This run uses the IHP SG13G2 PDK with a modified .lib file. The gates' delay, capacitance and power values were changed, so the results differ from those of the original IHP SG13G2. The other PDK files (.lef, .gds, wire RC) are unchanged.

### config.mk
export PLATFORM = ihp-sg13g2
export DESIGN_NAME = timer_up_hms
export DESIGN_NICKNAME = d
export VERILOG_FILES = /design/src/rtl/timer_pkg.sv /design/src/rtl/counter_up_mod.sv /design/src/rtl/timer_up_hms.sv
export SDC_FILE = /design/constraint.sdc
export NUM_CORES = 1
export LEC_CHECK = 0
export BUFFER_PORTS_ARGS = -buffer_cell sg13g2_buf_4
export CAP_MARGIN = 10
export CELL_PAD_IN_SITES_DETAIL_PLACEMENT = 0
export CELL_PAD_IN_SITES_GLOBAL_PLACEMENT = 1
export CORE_MARGIN = 24
export CORE_UTILIZATION = 38
export CTS_CLUSTER_SIZE = 5
export DETAILED_ROUTE_END_ITERATION = 16
export LIB_FILES = /design/modified/sg13g2_stdcell_typ_1p20V_25C.lib
export PLACE_DENSITY_LB_ADDON = 0.1
export SLEW_MARGIN = 15
export SYNTH_ARGS = -nofsm -noshare
export SYNTH_HDL_FRONTEND = slang
export SYNTH_SLANG_ARGS = --single-unit
export TNS_END_PERCENT = 5
### constraint.sdc
create_clock -name clk -period 1.1 [get_ports clk]
set_input_delay 0.055 -clock clk [delete_from_list [all_inputs] [get_ports clk]]
set_output_delay 0.055 -clock clk [all_outputs]
set_load 0.005 [all_outputs]
### src/rtl/timer_pkg.sv
// Shared types and default moduli for the up-counting hours/minutes/seconds timer.
// Contents:
//   DW_D       default time-field width
//   field_t    one time field at the default width
//   *_MOD_D    default moduli for seconds, minutes and hours
package timer_pkg;

    localparam int DW_D      = 8;
    localparam int SEC_MOD_D = 60;
    localparam int MIN_MOD_D = 60;
    localparam int HRS_MOD_D = 24;

    typedef logic [DW_D-1:0] field_t;

endpackage

### src/rtl/counter_up_mod.sv
// One modulo-MOD up-counting field with synchronous load.
// Ports:
//   clk     system clock
//   rst     asynchronous active-high reset, clears q
//   inc     advance q by one this edge (wraps MOD-1 -> 0)
//   ld      load ld_val this edge (has priority over inc)
//   ld_val  load value; values >= MOD load 0
//   q       current count, registered, always within 0..MOD-1
//   tc      combinational carry out: inc while q == MOD-1
module counter_up_mod #(
    parameter int dw  = 8,
    parameter int MOD = 60
) (
    input  logic          clk,
    input  logic          rst,
    input  logic          inc,
    input  logic          ld,
    input  logic [dw-1:0] ld_val,
    output logic [dw-1:0] q,
    output logic          tc
);

    localparam logic [dw-1:0] LAST = dw'(MOD - 1);
    localparam logic [dw-1:0] LIM  = dw'(MOD);

    logic at_last;

    // Terminal compare instead of overflow detection keeps q inside 0..MOD-1.
    assign at_last = (q == LAST);
    assign tc      = inc & at_last;

    always_ff @(posedge clk or posedge rst) begin
        if (rst) begin
            q <= '0;
        end else if (ld) begin
            q <= (ld_val >= LIM) ? '0 : ld_val;
        end else if (inc) begin
            q <= at_last ? '0 : q + dw'(1);
        end
    end

endmodule

### src/rtl/timer_up_hms.sv
// Elapsed-time keeper: seconds -> minutes -> hours, each a modulo field with
// ripple carry resolved in a single edge. Driven by a 1 Hz ena tick.
// Optional feature: define TIMER_UP_ALARM_EN to enable the hour/minute alarm;
// otherwise alarm is tied low and the alm_* inputs are ignored.
// Ports:
//   clk, reset                    clock; asynchronous active-high reset
//   ena                           advance seconds by one
//   set_min, set_hrs              bump minutes/hours by one, no carry out
//   ld, ld_sec, ld_min, ld_hrs    synchronous load of all three fields
//   alm_arm, alm_min, alm_hrs     alarm arm and match time
//   sec, min, hrs                 registered time fields
//   day_wrap                      one-cycle pulse after 23:59:59 -> 00:00:00
//   alarm                         registered alarm match
module timer_up_hms
    import timer_pkg::*;
#(
    parameter int dw      = DW_D,
    parameter int SEC_MOD = SEC_MOD_D,
    parameter int MIN_MOD = MIN_MOD_D,
    parameter int HRS_MOD = HRS_MOD_D
) (
    input  logic          clk,
    input  logic          reset,
    input  logic          ena,
    input  logic          set_min,
    input  logic          set_hrs,
    input  logic          ld,
    input  logic [dw-1:0] ld_sec,
    input  logic [dw-1:0] ld_min,
    input  logic [dw-1:0] ld_hrs,
    input  logic          alm_arm,
    input  logic [dw-1:0] alm_min,
    input  logic [dw-1:0] alm_hrs,
    output logic [dw-1:0] sec,
    output logic [dw-1:0] min,
    output logic [dw-1:0] hrs,
    output logic          day_wrap,
    output logic          alarm
);

    logic set_any;
    logic sec_inc, min_inc, hrs_inc;
    logic sec_tc, min_tc, hrs_tc;
    logic wrap_c;

    assign set_any = set_min | set_hrs;

    // Priority ld > set > ena is applied to the increments so that carries
    // never leak out of a set or load edge.
    assign sec_inc = ena & ~set_any & ~ld;
    assign min_inc = ~ld & (set_any ? set_min : sec_tc);
    assign hrs_inc = ~ld & (set_any ? set_hrs : min_tc);
    assign wrap_c  = hrs_tc & ~set_any;

    counter_up_mod #(.dw(dw), .MOD(SEC_MOD)) u_sec (
        .clk    (clk),
        .rst    (reset),
        .inc    (sec_inc),
        .ld     (ld),
        .ld_val (ld_sec),
        .q      (sec),
        .tc     (sec_tc)
    );

    counter_up_mod #(.dw(dw), .MOD(MIN_MOD)) u_min (
        .clk    (clk),
        .rst    (reset),
        .inc    (min_inc),
        .ld     (ld),
        .ld_val (ld_min),
        .q      (min),
        .tc     (min_tc)
    );

    counter_up_mod #(.dw(dw), .MOD(HRS_MOD)) u_hrs (
        .clk    (clk),
        .rst    (reset),
        .inc    (hrs_inc),
        .ld     (ld),
        .ld_val (ld_hrs),
        .q      (hrs),
        .tc     (hrs_tc)
    );

    always_ff @(posedge clk or posedge reset) begin
        if (reset) begin
            day_wrap <= 1'b0;
        end else begin
            day_wrap <= wrap_c;
        end
    end

`ifdef TIMER_UP_ALARM_EN
    // Compares the registered fields, so alarm follows the displayed time by one cycle.
    always_ff @(posedge clk or posedge reset) begin
        if (reset) begin
            alarm <= 1'b0;
        end else begin
            alarm <= alm_arm & (min == alm_min) & (hrs == alm_hrs);
        end
    end
`else
    logic unused_alm;

    assign unused_alm = ^{alm_arm, alm_min, alm_hrs};
    assign alarm      = 1'b0;
`endif

endmodule
### ihp-sg13g2_excerpts/config.mk
# Some lines of ihp-sg13g2/config.mk
# The design's config.mk overrides what is set with ?=.
export DONT_USE_CELLS += \
sg13g2_lgcp_1 \
sg13g2_sighold \
sg13g2_slgcp_1 \
sg13g2_dfrbp_2
export CORE_MARGIN ?= 17.5
export PLACE_DENSITY ?= 0.65
export MIN_ROUTING_LAYER    ?= Metal2
export MAX_ROUTING_LAYER    ?= Metal5
### ihp-sg13g2_excerpts/tech.lef
# Some lines of ihp-sg13g2/lef/sg13g2_tech.lef
LAYER Metal1
  TYPE ROUTING ;
  DIRECTION HORIZONTAL ;
  PITCH 0.42 ;
  WIDTH 0.16 ;
END Metal1
LAYER Metal2
  TYPE ROUTING ;
  DIRECTION VERTICAL ;
  PITCH 0.48 ;
  WIDTH 0.20 ;
END Metal2
LAYER Metal3
  TYPE ROUTING ;
  DIRECTION HORIZONTAL ;
  PITCH 0.42 ;
  WIDTH 0.20 ;
END Metal3
LAYER Metal4
  TYPE ROUTING ;
  DIRECTION VERTICAL ;
  PITCH 0.48 ;
  WIDTH 0.20 ;
END Metal4
LAYER Metal5
  TYPE ROUTING ;
  DIRECTION HORIZONTAL ;
  PITCH 0.42 ;
  WIDTH 0.20 ;
END Metal5
# Some lines of ihp-sg13g2/lef/sg13g2_stdcell.lef
SITE CoreSite
  CLASS CORE ;
  SIZE 0.48 BY 3.78 ;
END CoreSite
### ihp-sg13g2_excerpts/setRC.tcl
# Some lines of ihp-sg13g2/setRC.tcl
# Resistance in kohm and capacitance in pF, per um of wire. Final timing uses extracted values instead.
set_layer_rc -layer Metal2 -resistance 2.53519E-03 -capacitance 1.69121E-04
set_layer_rc -layer Metal3 -resistance 1.54329E-03 -capacitance 1.82832E-04
set_layer_rc -layer Metal4 -resistance 6.31424E-04 -capacitance 1.66454E-04
set_layer_rc -layer Metal5 -resistance 6.84051E-04 -capacitance 8.57431E-05
set_wire_rc -signal -resistance 2.07259E-03 -capacitance 1.73072E-04
set_wire_rc -clock -resistance 2.48603E-03 -capacitance 1.44812E-04
### ihp-sg13g2_excerpts/modified/cells.lib
/* Modified .lib (not the original IHP SG13G2 values) */
/* Excerpt of the modified library that the flow read. It holds, for a selection of cell families,
   the type with the most total area after synthesis of run 1. It also covers part of the worst
   setup path after synthesis of run 1. Some of that path's arcs have their delay table, with only
   the index points near the path's slews and loads. Where several tables fit an arc's edges, the
   slowest sets its delay; tables that set no delay on this path are left out. The other tables are
   samples, cut to their first index points. Other cells, attributes and tables are omitted. */
/* /design/modified/sg13g2_stdcell_typ_1p20V_25C.lib (modified) */
library (sg13g2_stdcell_typ_1p20V_25C) {
  delay_model : table_lookup;
  capacitive_load_unit (1,pf);
  leakage_power_unit : "1pW";
  time_unit : "1ns";
  voltage_unit : "1V";
  nom_voltage : 1.2;
  power_lut_template (POWER_7x7ds1) {
    variable_1 : input_transition_time;
    variable_2 : total_output_net_capacitance;
  }
  lu_table_template (TIMING_DELAY_7x7ds1) {
    variable_1 : input_net_transition;
    variable_2 : total_output_net_capacitance;
  }
  power_lut_template (passive_POWER_7x1ds1) {
    variable_1 : input_transition_time;
  }
  cell (sg13g2_a21oi_1) {
    area : 9.072;
    cell_leakage_power : 247.27;
    pin (Y) {
      direction : "output";
      function : "!((A1*A2)+B1)";
      internal_power () {
        related_pin : "B1";
        rise_power (POWER_7x7ds1) {
          index_1 ("0.0186, 0.0966");
          index_2 ("0.001, 0.0234");
          values ( \
            "0.00240321, 0.0028827", \
            "0.00233951, 0.00261601" \
          );
        }
      }
    }
    pin (A1) {
      direction : "input";
      capacitance : 0.00274267;
    }
    pin (A2) {
      direction : "input";
      capacitance : 0.00277504;
    }
    pin (B1) {
      direction : "input";
      capacitance : 0.00261924;
    }
  }
  cell (sg13g2_a221oi_1) {
    area : 14.5152;
    pin (Y) {
      direction : "output";
      function : "!((A1*A2)+(B1*B2)+C1)";
      timing () {
        related_pin : "A2";
        timing_sense : negative_unate;
        timing_type : combinational;
        when : "(A1 * B1 * !B2 * !C1)";
        cell_rise (TIMING_DELAY_7x7ds1) {
          index_1 ("0.0186, 0.0966, 0.174");
          index_2 ("0.001, 0.0234");
          values ( \
            "0.119807, 0.321462", \
            "0.150377, 0.353301", \
            "0.171144, 0.376954" \
          );
        }
      }
    }
    pin (A1) {
      direction : "input";
      capacitance : 0.00269956;
    }
    pin (A2) {
      direction : "input";
      capacitance : 0.00273225;
    }
    pin (B1) {
      direction : "input";
      capacitance : 0.00266132;
    }
    pin (B2) {
      direction : "input";
      capacitance : 0.00274874;
    }
    pin (C1) {
      direction : "input";
      capacitance : 0.00259887;
    }
  }
  cell (sg13g2_and2_1) {
    area : 9.072;
    cell_leakage_power : 246.322;
    pin (X) {
      direction : "output";
      function : "(A*B)";
    }
    pin (A) {
      direction : "input";
      capacitance : 0.00233916;
    }
    pin (B) {
      direction : "input";
      capacitance : 0.00233323;
    }
  }
  cell (sg13g2_and4_1) {
    area : 14.5152;
    pin (X) {
      direction : "output";
      function : "(A*B*C*D)";
      timing () {
        related_pin : "A";
        timing_sense : positive_unate;
        timing_type : combinational;
        cell_rise (TIMING_DELAY_7x7ds1) {
          index_1 ("0.0966, 0.174");
          index_2 ("0.001, 0.0234, 0.039");
          values ( \
            "0.175509, 0.277444, 0.332938", \
            "0.205478, 0.308532, 0.364396" \
          );
        }
      }
    }
    pin (A) {
      direction : "input";
      capacitance : 0.00218019;
    }
    pin (B) {
      direction : "input";
      capacitance : 0.00229613;
    }
    pin (C) {
      direction : "input";
      capacitance : 0.00229189;
    }
    pin (D) {
      direction : "input";
      capacitance : 0.00229922;
    }
  }
  cell (sg13g2_buf_1) {
    area : 7.2576;
    cell_leakage_power : 211.809;
    pin (X) {
      direction : "output";
      function : "A";
    }
    pin (A) {
      direction : "input";
      capacitance : 0.00185598;
    }
  }
  cell (sg13g2_buf_2) {
    area : 9.072;
    pin (X) {
      direction : "output";
      function : "A";
      timing () {
        related_pin : "A";
        timing_sense : positive_unate;
        timing_type : combinational;
        cell_rise (TIMING_DELAY_7x7ds1) {
          index_1 ("0.0186, 0.0966");
          index_2 ("0.001, 0.0468");
          values ( \
            "0.0409299, 0.0921275", \
            "0.0682611, 0.120248" \
          );
        }
      }
    }
    pin (A) {
      direction : "input";
      capacitance : 0.00214779;
    }
  }
  cell (sg13g2_dfrbpq_1) {
    area : 48.9888;
    cell_leakage_power : 995.506;
    pin (Q) {
      direction : "output";
      function : "IQ";
      timing () {
        related_pin : "CLK";
        timing_sense : non_unate;
        timing_type : rising_edge;
        cell_rise (TIMING_DELAY_7x7ds1) {
          index_1 ("0.0186, 0.0966");
          index_2 ("0.0234, 0.039");
          values ( \
            "0.168383, 0.201303", \
            "0.197374, 0.230382" \
          );
        }
      }
    }
    pin (CLK) {
      direction : "input";
      capacitance : 0.00279738;
      internal_power () {
        rise_power (passive_POWER_7x1ds1) {
          index_1 ("0.0186, 0.0966");
          values ( \
            "0.0149132, 0.0143917" \
          );
        }
      }
    }
    pin (D) {
      direction : "input";
      capacitance : 0.00143382;
    }
    pin (RESET_B) {
      direction : "input";
      capacitance : 0.00513753;
    }
    ff (IQ,IQN) {
      clear : "RESET_B'";
      clocked_on : "CLK";
      next_state : "D";
    }
  }
  cell (sg13g2_inv_1) {
    area : 5.4432;
    cell_leakage_power : 108.366;
    pin (Y) {
      direction : "output";
      function : "!(A)";
      timing () {
        related_pin : "A";
        timing_sense : negative_unate;
        timing_type : combinational;
        cell_rise (TIMING_DELAY_7x7ds1) {
          index_1 ("0.0186, 0.0966");
          index_2 ("0.001, 0.0234, 0.039");
          values ( \
            "0.0152179, 0.0628237, 0.0948214", \
            "0.0294767, 0.0942605, 0.127533" \
          );
        }
      }
    }
    pin (A) {
      direction : "input";
      capacitance : 0.0031542;
    }
  }
  cell (sg13g2_mux2_1) {
    area : 18.144;
    cell_leakage_power : 408.923;
    pin (X) {
      direction : "output";
      function : "(!S*A0)+(S*A1)";
      timing () {
        related_pin : "A0";
        timing_sense : positive_unate;
        timing_type : combinational;
        cell_rise (TIMING_DELAY_7x7ds1) {
          index_1 ("0.0186, 0.0966");
          index_2 ("0.001, 0.0234");
          values ( \
            "0.0629876, 0.119291", \
            "0.0913016, 0.14787" \
          );
        }
      }
    }
    pin (A0) {
      direction : "input";
      capacitance : 0.00230786;
    }
    pin (A1) {
      direction : "input";
      capacitance : 0.00239423;
    }
    pin (S) {
      direction : "input";
      capacitance : 0.00419176;
    }
  }
  cell (sg13g2_nand2_1) {
    area : 7.2576;
    cell_leakage_power : 102.369;
    pin (Y) {
      direction : "output";
      function : "!(A*B)";
    }
    pin (A) {
      direction : "input";
      capacitance : 0.00277049;
    }
    pin (B) {
      direction : "input";
      capacitance : 0.002859;
    }
  }
  cell (sg13g2_nand3_1) {
    area : 9.072;
    pin (Y) {
      direction : "output";
      function : "!(A*B*C)";
      timing () {
        related_pin : "C";
        timing_sense : negative_unate;
        timing_type : combinational;
        cell_fall (TIMING_DELAY_7x7ds1) {
          index_1 ("0.0186, 0.0966, 0.174");
          index_2 ("0.001, 0.0234, 0.039");
          values ( \
            "0.0560081, 0.188663, 0.279734", \
            "0.081235, 0.219288, 0.310847", \
            "0.0978912, 0.245179, 0.337945" \
          );
        }
      }
    }
    pin (A) {
      direction : "input";
      capacitance : 0.00276458;
    }
    pin (B) {
      direction : "input";
      capacitance : 0.00288911;
    }
    pin (C) {
      direction : "input";
      capacitance : 0.00286;
    }
  }
  cell (sg13g2_nor2_1) {
    area : 7.2576;
    cell_leakage_power : 189.066;
    pin (Y) {
      direction : "output";
      function : "!(A+B)";
      timing () {
        related_pin : "A";
        timing_sense : negative_unate;
        timing_type : combinational;
        cell_fall (TIMING_DELAY_7x7ds1) {
          index_1 ("0.0186, 0.0966, 0.174");
          index_2 ("0.001, 0.0234");
          values ( \
            "0.0198661, 0.060561", \
            "0.040635, 0.0973651", \
            "0.0525452, 0.12533" \
          );
        }
      }
    }
    pin (A) {
      direction : "input";
      capacitance : 0.00361841;
    }
    pin (B) {
      direction : "input";
      capacitance : 0.00347368;
    }
  }
  cell (sg13g2_nor4_2) {
    area : 21.7728;
    pin (Y) {
      direction : "output";
      function : "!(A+B+C+D)";
      timing () {
        related_pin : "D";
        timing_sense : negative_unate;
        timing_type : combinational;
        cell_rise (TIMING_DELAY_7x7ds1) {
          index_1 ("0.0186, 0.0966, 0.174");
          index_2 ("0.001, 0.0468");
          values ( \
            "0.0491901, 0.268532", \
            "0.0683644, 0.288769", \
            "0.0824839, 0.31034" \
          );
        }
      }
    }
    pin (A) {
      direction : "input";
      capacitance : 0.00685307;
    }
    pin (B) {
      direction : "input";
      capacitance : 0.00680342;
    }
    pin (C) {
      direction : "input";
      capacitance : 0.00674975;
    }
    pin (D) {
      direction : "input";
      capacitance : 0.00658542;
    }
  }
  cell (sg13g2_o21ai_1) {
    area : 9.072;
    cell_leakage_power : 248.214;
    pin (Y) {
      direction : "output";
      function : "!((A1+A2)*B1)";
      timing () {
        related_pin : "A1";
        timing_sense : negative_unate;
        timing_type : combinational;
        cell_rise (TIMING_DELAY_7x7ds1) {
          index_1 ("0.0186, 0.0966");
          index_2 ("0.001, 0.0234");
          values ( \
            "0.0614942, 0.205737", \
            "0.0877204, 0.235549" \
          );
        }
      }
      internal_power () {
        related_pin : "B1";
        rise_power (POWER_7x7ds1) {
          index_1 ("0.0186, 0.0966, 0.174");
          index_2 ("0.001, 0.0234, 0.039");
          values ( \
            "0.00198506, 0.00258703, 0.00257809", \
            "0.00180529, 0.00231037, 0.00235605", \
            "0.00197909, 0.00214082, 0.00230064" \
          );
        }
      }
    }
    pin (A1) {
      direction : "input";
      capacitance : 0.00337155;
    }
    pin (A2) {
      direction : "input";
      capacitance : 0.0033406;
    }
    pin (B1) {
      direction : "input";
      capacitance : 0.00320963;
    }
  }
  cell (sg13g2_or3_1) {
    area : 12.7008;
    cell_leakage_power : 145.088;
    pin (X) {
      direction : "output";
      function : "(A+B+C)";
      timing () {
        related_pin : "A";
        timing_sense : positive_unate;
        timing_type : combinational;
        cell_rise (TIMING_DELAY_7x7ds1) {
          index_1 ("0.0186, 0.0966");
          index_2 ("0.001, 0.0234, 0.039");
          values ( \
            "0.0852144, 0.1745, 0.232197", \
            "0.139183, 0.22899, 0.286634" \
          );
        }
      }
    }
    pin (A) {
      direction : "input";
      capacitance : 0.00212727;
    }
    pin (B) {
      direction : "input";
      capacitance : 0.00207266;
    }
    pin (C) {
      direction : "input";
      capacitance : 0.00197053;
    }
  }
  cell (sg13g2_tielo) {
    area : 7.2576;
    cell_leakage_power : 135.943;
    pin (L_LO) {
      direction : "output";
      function : "0";
    }
  }
  cell (sg13g2_xnor2_1) {
    area : 14.5152;
    cell_leakage_power : 407.063;
    pin (Y) {
      direction : "output";
      function : "!(A^B)";
      timing () {
        related_pin : "A";
        timing_sense : non_unate;
        timing_type : combinational;
        cell_rise (TIMING_DELAY_7x7ds1) {
          index_1 ("0.0186, 0.0966");
          index_2 ("0.001, 0.0234");
          values ( \
            "0.0609236, 0.208785", \
            "0.0917703, 0.244813" \
          );
        }
      }
    }
    pin (A) {
      direction : "input";
      capacitance : 0.00460987;
    }
    pin (B) {
      direction : "input";
      capacitance : 0.00417241;
    }
  }
}
Results with the modified .lib:
======== Word level (Yosys, flattened, before mapping) ========
Index checks and enable logic that the tools add are counted.
operators by class
  bitwise logic cells ..................... 11
  $lt $le $gt $ge ......................... 3
  $add $sub $neg .......................... 3
  reduce and logical (&&, ||, !) cells .... 3
  equality and inequality tests ........... 3
  mux-type cells .......................... 14
operators by type and width
  kind                                                                                  number
  8-bit 2-to-1 mux                                                                      12
  8-bit by 1-bit adder with 8-bit output (second input constant)                        3
  8-bit by 6-bit equality test with 1-bit output (second input constant)                2
  8-bit by 6-bit greater-or-equal comparator with 1-bit output (second input constant)  2
  1-bit bitwise AND                                                                     8
  8-bit by 5-bit equality test with 1-bit output (second input constant)                1
  8-bit by 5-bit greater-or-equal comparator with 1-bit output (second input constant)  1
  2-bit nonzero test                                                                    3
  1-bit 2-to-1 mux                                                                      2
  1-bit inverter                                                                        2
  1-bit bitwise OR                                                                      1
storage, ports and cells
  bits in registers ....................... 25
  input port bits ......................... 47
  logic and storage cells ................. 41

======== Depth between registers and ports, before layout ========
Gate-level depths: netlist of run 1.
  word-level depth ........................ 12
  mapped depth ............................ 7

======== Modules after synthesis ========
A second synthesis of run 1 with hierarchy kept.
unflattened totals
  cells, all modules ...................... 198
  area total of the unflattened synthesis .. 2833.8 um^2
by module, submodules not included
  module                      cells an instance  area each (um^2)  times used  sequential area each (um^2)
  counter_up_mod (u_min ...)  65                 921.6             2           391.9
  counter_up_mod (u_hrs)      55                 836.3             1           391.9
  timer_up_hms                13                 154.2             1           49.0

======== Least setup slack after synthesis of run 1 ========
No wires, ideal clock.
  path kind ............................... flip-flop to flip-flop
  start ................................... register u_sec.q[0]
  end ..................................... register u_hrs.q[0]
  period minus slack after synthesis ...... 0.965 ns
  path buffers ............................ 1
  stages on the path, launching flop included .. 7
  setup time .............................. 0.106 ns
  slack ................................... 0.135 ns
  required time ........................... 0.994 ns
  arrival time ............................ 0.860 ns
  path through ............................ dfrbpq_1 nand3_1 nor4_2 and4_1 buf_2 nor2_1 a221oi_1
on the way
  longest elaborated chain between the ends .. 8
RTL lines
  item                                            RTL line              source
  start, declared                                 counter_up_mod.sv:19  output logic [dw-1:0] q,
  start signal, assigned                          counter_up_mod.sv:36  q <= (ld_val >= LIM) ? '0 : ld_val;
  start signal, assigned                          counter_up_mod.sv:38  q <= at_last ? '0 : q + dw'(1);
  8-bit by 6-bit equality test with 1-bit output  counter_up_mod.sv:29  assign at_last = (q == LAST);
  1-bit bitwise AND                               counter_up_mod.sv:30  assign tc = inc & at_last;
  1-bit 2-to-1 mux                                timer_up_hms.sv:51    assign min_inc = ~ld & (set_any ? set_min : sec_tc);
  1-bit bitwise AND                               timer_up_hms.sv:51
  1-bit bitwise AND                               counter_up_mod.sv:30
  1-bit 2-to-1 mux                                timer_up_hms.sv:52    assign hrs_inc = ~ld & (set_any ? set_hrs : min_tc);
  1-bit bitwise AND                               timer_up_hms.sv:52
  2-bit nonzero test (no source line)             --
  end signal, assigned                            counter_up_mod.sv:36
  end signal, assigned                            counter_up_mod.sv:38
  end, declared                                   counter_up_mod.sv:19
Every way passes these cells.
A chain may end at the register's enable or synchronous reset.

======== Worst setup path after layout of run 1 ========
Same ends and word-level chain as after synthesis.

======== The excerpt's cells in the synthesized netlist of run 1 ========
cells by type
  cell                           number  area (um^2)
  dfrbpq_1                       25      1224.7
  a21oi_1                        18      163.3
  o21ai_1                        16      145.2
  nand2_1                        19      137.9
  nor2_1                         17      123.4
  a221oi_1                       7       101.6
  nand3_1                        11      99.8
  inv_1                          14      76.2
  nor4_2                         3       65.3
  and2_1                         7       63.5
  mux2_1                         3       54.4
  buf_1                          7       50.8
  and4_1                         3       43.5
  or3_1                          3       38.1
  xnor2_1                        2       29.0
  buf_2                          2       18.1
  tielo                          1       7.3
  types not in the excerpt (13)  51      563.8
  all cells                      209     3006.0

======== Worst setup path after synthesis of run 1, arc by arc ========
No wires, ideal clock.
launch
  path kind ............................... flip-flop to flip-flop
  launch clock arrival .................... 0.0000 ns
arc by arc
  cell      timing arc  transitions  input slew (ns)  load capacitance (pF)  cell delay (ns)  arrival at the output (ns)
  dfrbpq_1  CLK->Q      rise->rise   0.0000           0.0238                 0.1623           0.1623
  nand3_1   C->Y        rise->fall   0.0795           0.0064                 0.1085           0.2708
  nor4_2    D->Y        fall->rise   0.0809           0.0188                 0.1503           0.4211
  and4_1    A->X        rise->rise   0.1739           0.0022                 0.2109           0.6320
  buf_2     A->X        rise->rise   0.0474           0.0163                 0.0682           0.7002
  nor2_1    A->Y        rise->fall   0.0333           0.0055                 0.0325           0.7327
  a221oi_1  A2->Y       fall->rise   0.0275           0.0014                 0.1271           0.8598
at the end point
  arrival time ............................ 0.8598 ns
  required time ........................... 0.9944 ns
  slack ................................... 0.1346 ns

Results with the modified .lib:
==> results of run 1 <==
## state kept, by name (all words and copies together) (netlist names)
register  flops
u_hrs.q       8
u_min.q       8
u_sec.q       8
day_wrap      1
## metal layers
layer   part of all wire  up-vias  wire (um)  global-route usage
Metal5                 0        -          0                   0
Metal4             0.015        0        110                   0
Metal3              0.45       25       3208             0.08568
Metal2              0.54      765       3854              0.1261
Metal1                 -      939          -                   -
## power by group
group          switching [uW]  internal (uW)
clock                     211            213
combinational             163            166
sequential               30.4           1770
## path summary, 6_finish.rpt
| kind | from | end |
|---|---|---|
| max in group asynchronous | reset | u_sec.q[2]$_DFFE_PP0P_ |
| min | ld_min[5] | u_min.q[5]$_DFFE_PP0P_ |
| max | u_sec.q[0]$_DFFE_PP0P_ | u_hrs.q[0]$_DFFE_PP0P_ |
| max reg2reg | u_sec.q[0]$_DFFE_PP0P_ | u_hrs.q[0]$_DFFE_PP0P_ |
| min reg2reg | u_min.q[1]$_DFFE_PP0P_ | u_min.q[1]$_DFFE_PP0P_ |
| min in group asynchronous | reset | u_min.q[7]$_DFFE_PP0P_ |
## critical path, stage by stage (launching register included)
cell and delay, ns:
dfrbpq_1 0.14, nand3_1 0.10, nor4_2 0.14, and4_1 0.30, nor2_1 0.06, a221oi_1 0.16
## cells by family (layout without fill, tap and decap cells)
kind of cell	count (synthesis)	count (layout)	synth area share
XOR/XNOR	4	4	0.01931
AND/OR/NAND/NOR	93	93	0.2946
multiplexers	3	3	0.01811
other	1	1	0.002414
buffers and inverters	23	106	0.04829
flip-flops	25	25	0.4074
AO/OA/AOI/OAI	60	60	0.2099
## placed cells by master, fill, tap and decap left out
cell type | netlist | routed
a21o_1 | 6 | 6
a21oi_1 | 18 | 18
a21oi_2 | 1 | 1
a221oi_1 | 7 | 7
a22oi_1 | 12 | 12
and2_1 | 7 | 7
and3_1 | 4 | 3
and3_2 | 0 | 1
and4_1 | 3 | 3
buf_1 | 7 | 29
buf_2 | 2 | 1
buf_4 | 0 | 62
dfrbpq_1 | 25 | 24
dfrbpq_2 | 0 | 1
inv_1 | 14 | 14
mux2_1 | 3 | 3
nand2_1 | 19 | 19
nand2b_1 | 2 | 2
nand2b_2 | 1 | 1
nand3_1 | 11 | 11
nand4_1 | 5 | 5
nor2_1 | 17 | 17
nor2b_1 | 5 | 5
nor3_1 | 7 | 7
nor3_2 | 1 | 1
nor4_1 | 3 | 3
nor4_2 | 3 | 3
o21ai_1 | 16 | 16
or2_1 | 2 | 2
or3_1 | 3 | 3
tielo | 1 | 1
xnor2_1 | 2 | 2
xor2_1 | 2 | 2
## per-stage QoR
step | hold WS [ns] | power [uW]
after floorplan | 0.1376 | 1964
after global placement | 0.1916 | 2149
after detailed placement | 0.1942 | 2150
after CTS | 0.04354 | 2570
after global routing | 0.04262 | 2646
final | 0.04632 | 2553
## timing repair
action,CTS,global route
hold buffers,0,0
hold endpoints to repair,0,0
setup endpoints to repair,0,3
gates resized for setup,0,3
## layout make-up
cell class	count	area [um2]	area share
tie	1	7.258	0.001788
multi-input combinational	160	1629	0.4014
inverter	14	76.20	0.01878
timing repair buffer	84	1003	0.2472
clock buffer	8	116.1	0.02861
sequential	25	1227	0.3022
==> impl_metrics.tcl, run 1 <==
set metrics [dict create \
    clockRootBuffer "buf_4" \
    cts_buffers 5 \
    fin_crit_ns 1.016 \
    crit_type "flip-flop to flip-flop" \
    drc 0 \
    die_w_um 136.9 \
    worst_slew_pin_slew_ns 0.2581 \
    fillers 429 \
    hold_class "input port to flip-flop" \
    drtIter0Drc 123 \
    cp.required_ns 1.12 \
    power.leakage_uw 0.5168 \
    coreArea_um2 7385 \
    synth_warnings 1 \
    startpoint_type "flip-flop" \
    grt_pass1_vias 1764 \
    design.die.area_um2 18750 \
    final_core_util 0.5496 \
    clk_latency_ns 0.14 \
    grt_first_pass_wirelength_mm 11.20 \
    grt_usage 0.05187 \
    finalSetupTns_ns 0 \
    ys_seq_area_frac 0.4074 \
    final_hold_viol_count 0 \
    critPathArrivalTime_ns 1.04 \
    ys.flop_type "dfrbpq_1" \
    status "complete, no violations" \
    netlist_instances 209 \
    final_cell_area_um2 4059 \
    cts_setup_buffers 0 \
    setup_slack_ns 0.08353 \
    fp.dieH_um 136.9 \
    taps 0 \
    syn_to_final_growth_pct 35.00 \
    boundaryPins 73 \
    fmax_ghz 0.9838 \
    htreeDepth 2 \
    cts_num_sinks 25 \
    ant_nets 0 \
    instances_no_fill 292 \
    vias 1729 \
    yosysMostFrequentCell "dfrbpq_1" \
    netlist_top_cells_count "dfrbpq_1, nand2_1, a21oi_1" \
    path_max_fanout 5 \
    synth_top_area_frac 0.4074 \
    place_area_um2 3939 \
    cts_tree "done" \
    synth_fp_nets 256 \
    fin_crit_sh 0.9241 \
    cp-end-kind "flip-flop" \
    slew_headroom 0.8971 \
    routabilityCongestion 0.4993 \
    antenna_cells 0 \
    clockBufferDepth 2 \
    synthesis.area_um2 3006 \
    via_per_inst 5.921 \
    peakVddDrop_v 0.005477 \
    dp_hpwl_mm 6.096 \
    antenna_found_initial 0 \
    grt_max_degree 9 \
    overflow 0 \
    finalClockSkew_ns 0.005594 \
    clk_pin_slew_ns 0.04 \
    p_per_area_nw_per_um2 629.0 \
    routed_wl_mm 7.172 \
    synth.distinct_cells 30 \
    report.final.slew_viol_count 0 \
    rows 22 \
    yosys-top-cells-area "dfrbpq_1, a21oi_1, o21ai_1" \
    synth_area_leader_cell "dfrbpq_1" \
    fin_nets 338 \
    dr.pass1.iters 4 \
    numPortBuffers 54 \
    syn_avg_cell_area_um2 14.38 \
    ys_ff_latch 25 \
    drv_fanout 0 \
    dpl_worst_slack_ns 0.08127 \
    start_util 0.4071 \
    drive_gt1_frac 0.2432 \
    dp_cells 284 \
    max_cap_viol_count 0 \
    finalSetupViolCount 0 \
    whs_path_depth 3 \
    ff2ff_path_depth 5 \
    rsz0062_at_grt "no" \
    r2r_setup_slack_ns 0.08 \
    wire_per_inst_um 24.56 \
]
No activity file was read; power rests on OpenSTA's default activity.
==> run 2, diff against run 1 <==
--- a/config.mk
+++ b/config.mk
@@ -15,6 +15,7 @@
 export DETAILED_ROUTE_END_ITERATION = 16
 export LIB_FILES = /design/modified/sg13g2_stdcell_typ_1p20V_25C.lib
 export PLACE_DENSITY_LB_ADDON = 0.1
+export RECOVER_POWER = 100
 export SLEW_MARGIN = 15
 export SYNTH_ARGS = -nofsm -noshare
 export SYNTH_HDL_FRONTEND = slang
Results with the modified .lib:
==> run 2 against run 1 <==
Worst hold slack about the same. Sequential share of layout area increased by 0.095 points. Setup slack lost 0.0020 ns. Clock power about the same. Non-clock buffer count unchanged. Critical path depth unchanged. Sequential power about the same. Register-to-register slack about the same. Final cell count stayed put. Power is 0.58% lower.
==> impl_metrics.tcl, run 2 (synthesis gave the netlist of run 1 again) <==
set metrics [dict create \
    r2r-end "u_hrs.q[0]$_DFFE_PP0P_" \
    vias 1736 \
    max_cap_viol_count 0 \
    r2r_setup_slack_ns 0.08 \
    numPortBuffers 54 \
    status "complete, no violations" \
    syn_to_final_growth_pct 34.58 \
    antenna_found_initial 0 \
    path_max_fanout 5 \
    dp_hpwl_mm 6.096 \
    final_hold_viol_count 0 \
    cts_buffers 5 \
    boundaryPins 73 \
    use_metal4 0 \
    clockRootBuffer "buf_4" \
    grt_util_metal2 0.1261 \
    finalClockSkew_ns 0.006441 \
    cp.required_ns 1.12 \
    grt_use_metal3 0.08568 \
    dr.pass1.iters 4 \
    report.final.slew_viol_count 0 \
    fmax_ghz 0.9819 \
    mostFrequentLayoutCell "buf_4" \
    grt_max_degree 9 \
    power.leakage_uw 0.5088 \
    clockBufferDepth 2 \
    rsz0062_at_grt "no" \
    taps 0 \
    r2r_start "u_sec.q[0]$_DFFE_PP0P_" \
    startpoint_type "flip-flop" \
    peakVddDrop_v 0.005472 \
    drive_gt1_frac 0.1507 \
    finalSetupViolCount 0 \
    antenna_cells 0 \
    fp.dieH_um 136.9 \
    wire_per_inst_um 24.67 \
    fin_nets 338 \
    p_per_area_nw_per_um2 627.3 \
    overflow 0 \
    via_per_inst 5.945 \
    worst_slew_pin_slew_ns 0.2647 \
    cp-endpoint "u_hrs.q[0]$_DFFE_PP0P_" \
    critPathArrivalTime_ns 1.04 \
    cts_tree "done" \
    rows 22 \
    crit_type "flip-flop to flip-flop" \
    start_util 0.4071 \
    slew_headroom 0.8945 \
    die_w_um 136.9 \
    drv_fanout 0 \
    grt_pass1_vias 1764 \
    crit_start "u_sec.q[0]$_DFFE_PP0P_" \
    fin_crit_sh 0.9259 \
    routabilityCongestion 0.4993 \
    design.die.area_um2 18750 \
    clk_latency_ns 0.14 \
    cp-end-kind "flip-flop" \
    cts_num_sinks 25 \
    hold_ws_ns 0.04589 \
    grt_usage 0.05187 \
    clk_pin_slew_ns 0.04 \
    fin_crit_ns 1.018 \
    drtIter0Drc 108 \
    top_regs "u_hrs.q: 8 flops, u_min.q: 8 flops, u_sec.q: 8 flops" \
    power_uw 2538 \
    ant_nets 0 \
    coreArea_um2 7385 \
    grt-busiest-layer "Metal2" \
    cts_setup_buffers 0 \
    ff2ff_path_depth 5 \
    grt_first_pass_wirelength_mm 11.20 \
    finalSetupTns_ns 0 \
    layout.cells.most_common_list "buf_4, buf_1, dlygate4sd2_1" \
    hold_class "input port to flip-flop" \
    drc 0 \
    htreeDepth 2 \
    routed_wl_mm 7.205 \
]
==> run 2: changes by cell type in the layout (fill, tap and decap cells not counted), sizes merged <==
| cell | change |
|---|---|
| dlygate4sd2 | +25 |
| buf | -25 |
==> run 2: layout make-up <==
cell class	count	area (um2)
Fill cell	432	3339
Timing Repair Buffer	84	996.1
Inverter	14	76.20
Tie cell	1	7.258
Clock buffer	8	116.1
Multi-Input combinational cell	160	1624
Sequential cell	25	1227
==> run 2: worst min-delay path by stage <==
stage	start	to	slack, ns	cells after the start
2_1_floorplan	ld_min[5]	u_min.q[5]$_DFFE_PP0P_	0.14	2
3_3_place_gp	ld_min[5]	u_min.q[5]$_DFFE_PP0P_	0.19	3
3_5_place_dp	ld_min[5]	u_min.q[5]$_DFFE_PP0P_	0.19	3
4_1_cts	ld_min[5]	u_min.q[5]$_DFFE_PP0P_	0.04	3
5_1_grt	ld_sec[0]	u_sec.q[0]$_DFFE_PP0P_	0.04	3
6_report	ld_min[5]	u_min.q[5]$_DFFE_PP0P_	0.05	3
==> run 2: through the flow <==
| stage | utilization | setup WS, ns | instances | instance area (um2) |
|---|---|---|---|---|
| floorplan | - | 0.1346 | 209 | 3006 |
| global placement | 0.5334 | 0.08607 | 284 | 3939 |
| detailed placement | 0.5334 | 0.08127 | 284 | 3939 |
| CTS | 0.5491 | 0.06202 | 292 | 4055 |
| global route | 0.5479 | 0.0006871 | 292 | 4046 |
| finish | 0.5479 | 0.08152 | 292 | 4046 |
==> run 2: power by group <==
part	switching (uW)	internal (uW)
Sequential	28.9	1770
Combinational	160	156
Clock	210	213
Total	399	2140
==> run 2: repair_timing <==
item                                    4_1_cts  5_1_grt
gates resized for setup                       0        3
endpoints found under the setup margin        0        3
hold buffers                                  0        0
==> run 2: worst max-delay path, cell delays in order (launching register included) <==
cell and delay, ns:
dfrbpq_1 0.14, nand3_1 0.10, nor4_2 0.14, and4_1 0.30, nor2_1 0.06, a221oi_1 0.16
==> run 2: layer usage <==
| metal | wire length, um | share of wire | vias up |
|---|---|---|---|
| Metal5 | 0 | 0 | - |
| Metal2 | 3943 | 0.55 | 777 |
| Metal1 | - | - | 941 |
| Metal4 | 42 | 0.0058 | 0 |
| Metal3 | 3219 | 0.45 | 18 |
==> run 3, diff against run 2 <==
--- a/config.mk
+++ b/config.mk
@@ -15,7 +15,7 @@
 export DETAILED_ROUTE_END_ITERATION = 16
 export LIB_FILES = /design/modified/sg13g2_stdcell_typ_1p20V_25C.lib
 export PLACE_DENSITY_LB_ADDON = 0.1
-export RECOVER_POWER = 100
+export RECOVER_POWER = 25
 export SLEW_MARGIN = 15
 export SYNTH_ARGS = -nofsm -noshare
 export SYNTH_HDL_FRONTEND = slang
Results with the modified .lib:
==> run 3 against run 2 <==
Non-clock buffer count unchanged. Combinational power increased by 4%. Maximum frequency increased by 0.20%. First-iteration DRC count increased by 22%. Register-to-register slack about the same. Final cell count unchanged. Via count decreased by 0.69%. Largest cell class unchanged. Largest power group unchanged. Power increased by 0.60%.
==> impl_metrics.tcl, run 3 (synthesis gave the netlist of run 1 again) <==
set metrics [dict create \
    cts_buffers 5 \
    ctsResizeCount 0 \
    vias 1724 \
    design.die.area_um2 18750 \
    rsz0062_at_grt "no" \
    routabilityCongestion 0.4993 \
    fmax_ghz 0.9838 \
    p_comb_frac 0.129 \
    r2r_start "u_sec.q[0]$_DFFE_PP0P_" \
    clk_pin_slew_ns 0.04 \
    ant_nets 0 \
    max_cap_viol_count 0 \
    drtIter0Drc 132 \
    dp_hpwl_mm 6.096 \
    worst_slew_pin_slew_ns 0.2579 \
    overflow 0 \
    layout.cells.most_common_list "buf_4, buf_1, dfrbpq_1" \
    htreeDepth 2 \
    via_per_inst 5.904 \
    switchingPower_uw 404.6 \
    fin_nets 338 \
    power_uw 2553 \
    pwr-share-seq 0.705 \
    syn_to_final_growth_pct 35.00 \
    wire_per_inst_um 24.51 \
    worstHoldStart "ld_min[5]" \
    rows 22 \
    clockPowerShare 0.166 \
    crit_chain "nand3_1 -> nor4_2 -> and4_1 -> nor2_1 -> a221oi_1" \
    mostFrequentLayoutCell "buf_4" \
    fillers 429 \
    p_int_uw 2148 \
    hold_buffers 0 \
    cts_num_sinks 25 \
    r2r_setup_slack_ns 0.08 \
    finalClockSkew_ns 0.005728 \
    antenna_cells 0 \
    startpoint_type "flip-flop" \
    cp.buffers_inverters 0 \
    power.leakage_uw 0.5162 \
    final_core_util 0.5496 \
    peakVddDrop_v 0.005476 \
    drc 0 \
    fin_crit_ns 1.016 \
    drv_fanout 0 \
    cp.required_ns 1.12 \
    slew_headroom 0.8972 \
    antenna_found_initial 0 \
    r2r-end "u_hrs.q[0]$_DFFE_PP0P_" \
    status "complete, no violations" \
    drive_gt1_frac 0.2363 \
    whs_endpoint "u_min.q[5]$_DFFE_PP0P_" \
    fp.dieH_um 136.9 \
    cts_tree "done" \
    path_max_fanout 5 \
    routed_wl_mm 7.158 \
    report.final.slew_viol_count 0 \
    dr.pass1.iters 4 \
    numPortBuffers 54 \
    cp_top_family "simple AND/OR/NAND/NOR gates" \
    p_sw_frac 0.1585 \
    hold_class "input port to flip-flop" \
    boundaryPins 73 \
    grt_max_degree 9 \
    clk_latency_ns 0.14 \
    grt_pass1_vias 1764 \
    grt_first_pass_wirelength_mm 11.20 \
    cp_slowest_cell "and4_1" \
    whs_path_depth 3 \
    start_util 0.4071 \
    finalSetupTns_ns 0 \
    die_w_um 136.9 \
    final_hold_viol_count 0 \
    critPathArrivalTime_ns 1.04 \
    coreArea_um2 7385 \
    finalSetupViolCount 0 \
    p_per_area_nw_per_um2 629.0 \
    fin_crit_sh 0.9241 \
    cts_setup_buffers 0 \
    crit_type "flip-flop to flip-flop" \
    grt_usage 0.05187 \
    ff2ff_path_depth 5 \
    top_regs "u_hrs.q: 8 flops, u_min.q: 8 flops, u_sec.q: 8 flops" \
    clockBufferDepth 2 \
    cp-end-kind "flip-flop" \
    clockRootBuffer "buf_4" \
    crit_path_max_incr_delay_ns 0.30 \
    taps 0 \
]
[run 3: cell count changes in the layout (fill, tap and decap cells not counted), sizes merged]
cell,before,now
buf,67,90
dlygate4sd2,25,2
[run 3: area by class of cell]
class | count | area [um2] | area share
tie cells | 1 | 7.258 | 0.001788
clock buffers | 8 | 116.1 | 0.02861
repair buffers | 84 | 1003 | 0.2472
flip-flops and latches | 25 | 1227 | 0.3022
inverters | 14 | 76.20 | 0.01878
multi-input cells | 160 | 1629 | 0.4014
[run 3: how the worst max path moves through the flow]
stage | from | endpoint | slack [ns] | depth (start not counted)
5_1_grt | u_min.q[0]$_DFFE_PP0P_ | u_min.q[7]$_DFFE_PP0P_ | 0.0003 | 5
2_1_floorplan | u_sec.q[0]$_DFFE_PP0P_ | u_hrs.q[0]$_DFFE_PP0P_ | 0.13 | 6
4_1_cts | u_sec.q[3]$_DFFE_PP0P_ | u_hrs.q[0]$_DFFE_PP0P_ | 0.06 | 5
3_5_place_dp | u_min.q[5]$_DFFE_PP0P_ | u_hrs.q[7]$_DFFE_PP0P_ | 0.08 | 7
3_3_place_gp | u_sec.q[3]$_DFFE_PP0P_ | u_hrs.q[0]$_DFFE_PP0P_ | 0.09 | 5
6_report | u_sec.q[0]$_DFFE_PP0P_ | u_hrs.q[0]$_DFFE_PP0P_ | 0.08 | 5
[run 3: metrics by stage]
stage	hold slack, ns	cells	area, um2	worst slack, ns
CTS	0.04354	292	4055	0.06202
floorplan	0.1376	209	3006	0.1346
global placement	0.1916	284	3939	0.08607
detailed placement	0.1942	284	3939	0.08127
global route	0.04262	292	4059	0.0002776
finish	0.04610	292	4059	0.08351
[run 3: power by group through the flow]
stage | Sequential, uW | Combinational (uW) | Clock [uW]
after floorplan | 1820 | 141 | 0
final | 1800 | 329 | 425
after global routing | 1800 | 368 | 473
after detailed placement | 1820 | 334 | 0
after global placement | 1810 | 334 | 0
after CTS | 1800 | 336 | 436
[run 3: per-layer routing]
metal	vias to the layer above	global-route usage	wire, um	part of all wire
Metal3	19	0.08568	3195	0.45
Metal1	939	-	-	-
Metal5	-	0	11	0.0015
Metal2	764	0.1261	3873	0.54
Metal4	2	0	78	0.011
[run 3: worst reg2reg max path, stage delays in order, from the launching register on]
cell      delay [ns]
dfrbpq_1        0.14
nand3_1         0.10
nor4_2          0.14
and4_1          0.30
nor2_1          0.06
a221oi_1        0.16
